==> src/rtl/rv32i_pkg.sv <==
// rtl/rv32i_pkg.sv - shared types and constants for the rv32i memory/writeback stage
package rv32i_pkg;

    localparam int DPW = 32;
    localparam int RDW = 5;

    localparam logic RES_ALU = 1'b0;
    localparam logic RES_MEM = 1'b1;

    typedef struct packed {
        logic           regwrite;
        logic           resultsrc;
        logic [DPW-1:0] aluresult;
        logic [DPW-1:0] readdata;
        logic [RDW-1:0] rd;
    } memwb_t;

    // Saturating 16-bit increment used by the optional event counters.
    function automatic logic [15:0] sat_inc(input logic [15:0] v, input logic en);
        return (en && (v != 16'hFFFF)) ? v + 16'd1 : v;
    endfunction

endpackage

==> src/rtl/rv32i_dmem.sv <==
// rtl/rv32i_dmem.sv - single-port word-wide data memory, synchronous write, asynchronous read
module rv32i_dmem
    import rv32i_pkg::*;
#(
    parameter int DMEM_DEPTH = 64
) (
    input  logic                          clk,
    input  logic                          we,
    input  logic [$clog2(DMEM_DEPTH)-1:0] addr,
    input  logic [DPW-1:0]                wdata,
    output logic [DPW-1:0]                rdata
);

    logic [DPW-1:0] mem_q [DMEM_DEPTH];

    // Word write on the clock edge; contents are intentionally not reset.
    always_ff @(posedge clk) begin
        if (we) begin
            mem_q[addr] <= wdata;
        end
    end

    // Combinational read so a store is visible to a load on the next cycle.
    always_comb begin
        rdata = mem_q[addr];
    end

endmodule

==> src/rtl/rv32i_mem_wb.sv <==
// rtl/rv32i_mem_wb.sv - rv32i memory-access and writeback stage (optional RV32I_MEMWB_PERF_EN counters)
module rv32i_mem_wb
    import rv32i_pkg::*;
#(
    parameter int ADW        = 5,
    parameter int DMEM_DEPTH = 64
) (
    input  logic           clk,
    input  logic           rst_n,
    input  logic           regwriteM,
    input  logic           resultsrcM,
    input  logic           memwriteM,
    input  logic [DPW-1:0] aluresultM,
    input  logic [DPW-1:0] Rd2M,
    input  logic [ADW-1:0] RdM,
    input  logic           stallW,
    input  logic           flushW,
    output logic [ADW-1:0] addr_3,
    output logic [DPW-1:0] wd_3,
    output logic           we,
    output logic           fwd_valid,
`ifdef RV32I_MEMWB_PERF_EN
    output logic [15:0]    load_cnt,
    output logic [15:0]    store_cnt,
    output logic [15:0]    misalign_cnt,
`endif
    output logic           misaligned
);

    localparam int IW = $clog2(DMEM_DEPTH);

    logic [IW-1:0]  word_idx;
    logic           addr_misaligned;
    logic           store_en;
    logic [DPW-1:0] dmem_rdata;
    logic [DPW-1:0] load_data;
    logic           unused_upper_addr;

    memwb_t memwb_d, memwb_q;
    logic   misaligned_d, misaligned_q;

    // Address decode: upper bits fold away so addresses wrap on the memory size.
    always_comb begin
        word_idx          = aluresultM[IW+1:2];
        addr_misaligned   = |aluresultM[1:0];
        store_en          = memwriteM && !addr_misaligned && !stallW && rst_n;
        load_data         = addr_misaligned ? '0 : dmem_rdata;
        unused_upper_addr = ^aluresultM[DPW-1:IW+2];
    end

    rv32i_dmem #(
        .DMEM_DEPTH(DMEM_DEPTH)
    ) u_dmem (
        .clk  (clk),
        .we   (store_en),
        .addr (word_idx),
        .wdata(Rd2M),
        .rdata(dmem_rdata)
    );

    // MEM/WB next state: flush bubbles the control fields and beats stall.
    always_comb begin
        memwb_d = memwb_q;
        if (flushW) begin
            memwb_d.regwrite  = 1'b0;
            memwb_d.resultsrc = RES_ALU;
            memwb_d.rd        = '0;
        end else if (!stallW) begin
            memwb_d.regwrite  = regwriteM;
            memwb_d.resultsrc = resultsrcM;
            memwb_d.aluresult = aluresultM;
            memwb_d.readdata  = load_data;
            memwb_d.rd        = RdM;
        end
    end

    // Sticky flag for any misaligned load or store seen since reset.
    always_comb begin
        misaligned_d = misaligned_q
                     | (addr_misaligned && (memwriteM || (resultsrcM == RES_MEM)));
    end

    // Pipeline register and sticky flag, asynchronously cleared.
    always_ff @(posedge clk or negedge rst_n) begin
        if (!rst_n) begin
            memwb_q      <= '0;
            misaligned_q <= 1'b0;
        end else begin
            memwb_q      <= memwb_d;
            misaligned_q <= misaligned_d;
        end
    end

    // Writeback mux and register-file port; x0 is never written.
    always_comb begin
        addr_3     = memwb_q.rd;
        wd_3       = (memwb_q.resultsrc == RES_MEM) ? memwb_q.readdata : memwb_q.aluresult;
        we         = memwb_q.regwrite && (memwb_q.rd != '0);
        fwd_valid  = we;
        misaligned = misaligned_q;
    end

`ifdef RV32I_MEMWB_PERF_EN
    logic        advance;
    logic        load_evt;
    logic        store_evt;
    logic        mis_evt;
    logic [15:0] load_cnt_d, load_cnt_q;
    logic [15:0] store_cnt_d, store_cnt_q;
    logic [15:0] misalign_cnt_d, misalign_cnt_q;

    // Event qualification: stalled or flushed slots are not counted.
    always_comb begin
        advance        = !stallW && !flushW;
        load_evt       = advance && (resultsrcM == RES_MEM) && !addr_misaligned;
        store_evt      = advance && memwriteM && !addr_misaligned;
        mis_evt        = advance && addr_misaligned && (memwriteM || (resultsrcM == RES_MEM));
        load_cnt_d     = sat_inc(load_cnt_q, load_evt);
        store_cnt_d    = sat_inc(store_cnt_q, store_evt);
        misalign_cnt_d = sat_inc(misalign_cnt_q, mis_evt);
    end

    // Saturating event counters.
    always_ff @(posedge clk or negedge rst_n) begin
        if (!rst_n) begin
            load_cnt_q     <= '0;
            store_cnt_q    <= '0;
            misalign_cnt_q <= '0;
        end else begin
            load_cnt_q     <= load_cnt_d;
            store_cnt_q    <= store_cnt_d;
            misalign_cnt_q <= misalign_cnt_d;
        end
    end

    // Counter outputs.
    always_comb begin
        load_cnt     = load_cnt_q;
        store_cnt    = store_cnt_q;
        misalign_cnt = misalign_cnt_q;
    end
`endif

endmodule

==> config.mk <==
export PLATFORM = ihp-sg13g2
export DESIGN_NAME = rv32i_mem_wb
export DESIGN_NICKNAME = d
export VERILOG_FILES = /design/src/rtl/rv32i_pkg.sv /design/src/rtl/rv32i_dmem.sv /design/src/rtl/rv32i_mem_wb.sv
export SDC_FILE = /design/constraint.sdc
export NUM_CORES = 2
export LEC_CHECK = 0
export ABC_AREA = 1
export BUFFER_PORTS_ARGS = -buffer_cell sg13g2_buf_4
export CORE_ASPECT_RATIO = 1.2
export CORE_MARGIN = 20
export CORE_UTILIZATION = 40
export CTS_CLUSTER_SIZE = 8
export DETAILED_ROUTE_END_ITERATION = 8
export HOLD_SLACK_MARGIN = 0.05
export PLACE_DENSITY_LB_ADDON = 0.15
export SLEW_MARGIN = 15
export SYNTH_ARGS = -nofsm -noshare
export SYNTH_HDL_FRONTEND = slang
export SYNTH_HIERARCHICAL = 1
export SYNTH_SLANG_ARGS = --single-unit
==> constraint.sdc <==
create_clock -name clk -period 1.7 [get_ports clk]
set_clock_uncertainty 0.1 [all_clocks]
set_input_delay 0.085 -clock clk [delete_from_list [all_inputs] [get_ports clk]]
set_output_delay 0.085 -clock clk [all_outputs]
set_load 0.05 [all_outputs]
==> summary.md <==
| Metric | Value |
|---|---|
| Outcome | complete, but fails checks |
| Failing checks | fanout limit, setup timing |
| Max cap viols | 0 |
| CTS sink cnt | 2120 |
| First-pass DRT Iterations | 5 |
| First DRT Iteration DRCs | 5144 |
| Overflow after GRT | 0 |
| Placed instance area | 223000 sq um |
| Post-synthesis compound-gate area fraction | 10.1% |
| Distinct cells, synth | 25 |
| Max-slew violation count | 0 |
| Critical path arrival | 1980 ps |
| Final hold slack | 182 ps |
| Cell taking the most area after synthesis | dfrbpq_1 |
| Synth top area cells | dfrbpq_1 54%, nand2_1 17%, o21ai_1 7.7% |
| Gate Count Post-Synth | 12055 |
| Mapped Area | 193000 sq um |
| Worst-case vdd ir drop | 0.0568 V |
| RSZ-0062 raised after global routing | yes |
| Final cycle utilization of the critical path | 104% |
| IO Count | 116 |
| Max H-tree Level | 6 |
| Slowest CP cell | dlygate4sd3_1 |
| Startpoint Class | input port |
| Slowest Stage Delay on Critical Path | 410 ps |
| Actual slew at the worst max-slew pin | 580 ps |
| Worst hold path type | reg -> reg |
| Post-Layout Inst Area | 244000 sq um |
| Hold Fails Final Rpt | 0 |
| Via Count | 92000 |
| Total track usage | 12.2% |
| Post-route antenna net violation count | 0 |
| Clock transition at the registers of the reported paths | 20 ps |
| GPL Wtd Cong | 0.491 |
| Worst-Skew Late Latency | 470 ps |
| CP Capture Type | flop |
| Pin count of the biggest net entering global routing | 9 |
| TritonCTS clock tree | built |
| Longest Clk Path Bufs | 4 |
| Routed len/inst | 32.9 um |
| Pre-CTS WS | -885 ps |
| Pwr per Cell Area | 512 nW/um^2 |
| Crit-path cells | buf_4, dlygate4sd3_1, nor2_2, inv_1, nor2_2, buf_8, inv_1, nor3_1, buf_1, nand2_2, buf_4, buf_4, o21ai_1 |
| DRC Markers | 0 |
| Leak Pwr | 16.4 uW |
| Post-Layout Cell Count | 15999 |
| Core Area | 479000 sq um |
| Setup ws final | -64.6 ps |
| Area Overhead vs Synth | 26.5% |
| Area of the die | 539000 sq um |
| Main combinational cell family by area after synthesis | simple AND/OR/NAND/NOR gates |
| Mux cell area share after synthesis | 0.0188% |
| Post-Syn Area per Cell | 16.0 sq um |
| Simple-gate share of the synthesized area | 26.2% |
| Relative slew slack | 76.9% |
| Total CTS buffers | 338 |
| Root Driver | buf_16 |
| Rows | 200 |
| Seq/Total Area, Yosys | 53.9% |
| Yosys Warn Count | 4 |
| Share of cells above drive strength 1 | 13.8% |
| Antenna violations before repair | 22 |
| Inst Count DP | 15420 |
| Die Wd | 673 um |
| Period minus WS final | 1760 ps |
| First-pass GRT wire length | 750 mm |
| Most used cell, CP | buf_4 |
| # port buffers | 115 |
| Die H | 800 um |
| Register bit total from synthesis | 2120 |
| Xor/xnor share of the synthesized area | 0% |
| Max-fanout violation count | 1 |
| Initial Utilization | 40.2% |
| Fmax | 567 MHz |
| Fill cells | 27199 |
| N_taps | 0 |
| CP required | 1920 ps |
| Final setup viols | 68 |
| Nets | 16020 |
| CP max FO | 8 |
| Vias in the first global route | 91350 |
| Dpl hpwl | 412 mm |
| Post-synth top area share | 53.9% |
| Vias per Instance | 5.75 |
| Type of the worst setup path | in -> reg |
| Post-Route WL | 526 mm |
==> flip-flops by register name, indices dropped and copies added, names as in the netlist <==
signal and cells:
memwb_q 66, u_dmem/mem_q 2048, addr_3 5, misaligned 1
==> stage by stage <==
step | total power (uW) | TNS (ps) | utilization (%)
final | 125000 | -1560 | 50.9
after global routing | 127000 | -71.4 | 50.9
after CTS | 125000 | -388 | 50.9
after detailed placement | 74700 | -560010 | 46.5
after global placement | 74600 | -335210 | 46.5
after floorplan | 72300 | 0 | -
==> layout make-up <==
class | count | area [sq um] | share of cell area, %
multi-input combinational | 8740 | 69900 | 28.7
sequential | 2120 | 104000 | 42.6
tie | 2048 | 14900 | 6.10
antenna | 2 | 10.9 | 0.00447
clock buffer | 393 | 17800 | 7.32
inverter | 107 | 624 | 0.256
timing repair buffer | 2589 | 36600 | 15.0
==> cells in the mapped netlist, drive strengths merged <==
cell type / number
tiehi: 1
nor3: 16
buf: 1087
nor2b: 4
a21oi: 512
nand2: 4599
nor2: 1114
o21ai: 1624
nand3: 865
inv: 107
nand2b: 2
and2: 2
mux2: 2
dfrbpq: 2120
==> cells in the final DEF, fill, tap and decap left out, drive strengths merged, types with 4 or more instances in the layout <==
cell / instances
nand2: 4599
buf: 2805
dfrbpq: 2120
tiehi: 2048
o21ai: 1624
nor2: 1114
nand3: 865
a21oi: 512
dlygate4sd3: 177
inv: 107
nor3: 16
nor2b: 4
==> path summary, 6_finish.rpt <==
kind | from | to | slack, ps | cells after the start
worst max register to register | u_dmem/mem_q[6][23] | memwb_q[28] | 140 | 12
min in group asynchronous | rst_n | memwb_q[37] | 290 | 3
worst max-delay path | aluresultM[1] | u_dmem/mem_q[46][9] | -60 | 13
worst min register to register | u_dmem/mem_q[38][16] | u_dmem/mem_q[38][16] | 180 | 2
max in group asynchronous | rst_n | memwb_q[22] | 190 | 6
worst min-delay path | u_dmem/mem_q[38][16] | u_dmem/mem_q[38][16] | 180 | 2
==> report_power, final <==
group / internal [uW] / total (uW) / switching (uW)
clock network: 33600 / 50300 / 16700
registers: 68900 / 69200 / 329
logic: 1870 / 5350 / 3480
total: 104000 / 125000 / 20500
==> critical path, delay by kind of cell <==
kind                   cells  cell delay (ps)
AO/OA/AOI/OAI              1               90
buffers and inverters      8             1220
AND/OR/NAND/NOR            4              560
==> routing by layer <==
layer	routed length, um	share of wire [%]	global-route usage, %
Metal5	270	0.051	0
Metal3	235000	45	19.9
Metal4	22600	4.3	0.348
Metal2	269000	51	29.4
==> cell families after synthesis <==
family / count (synthesis)
compound gates: 2136
buf+inv: 1194
flops: 2120
mux: 2
other cells: 1
simple gates: 6602
==> timing repair <==
item	CTS	global route
gates resized for setup	26	29
pin swaps	2	3
hold buffers	177	0
setup buffers	3	5
setup endpoints to repair	57	144
endpoints found under the hold margin	647	0
Power figures use the tool's default switching activity.
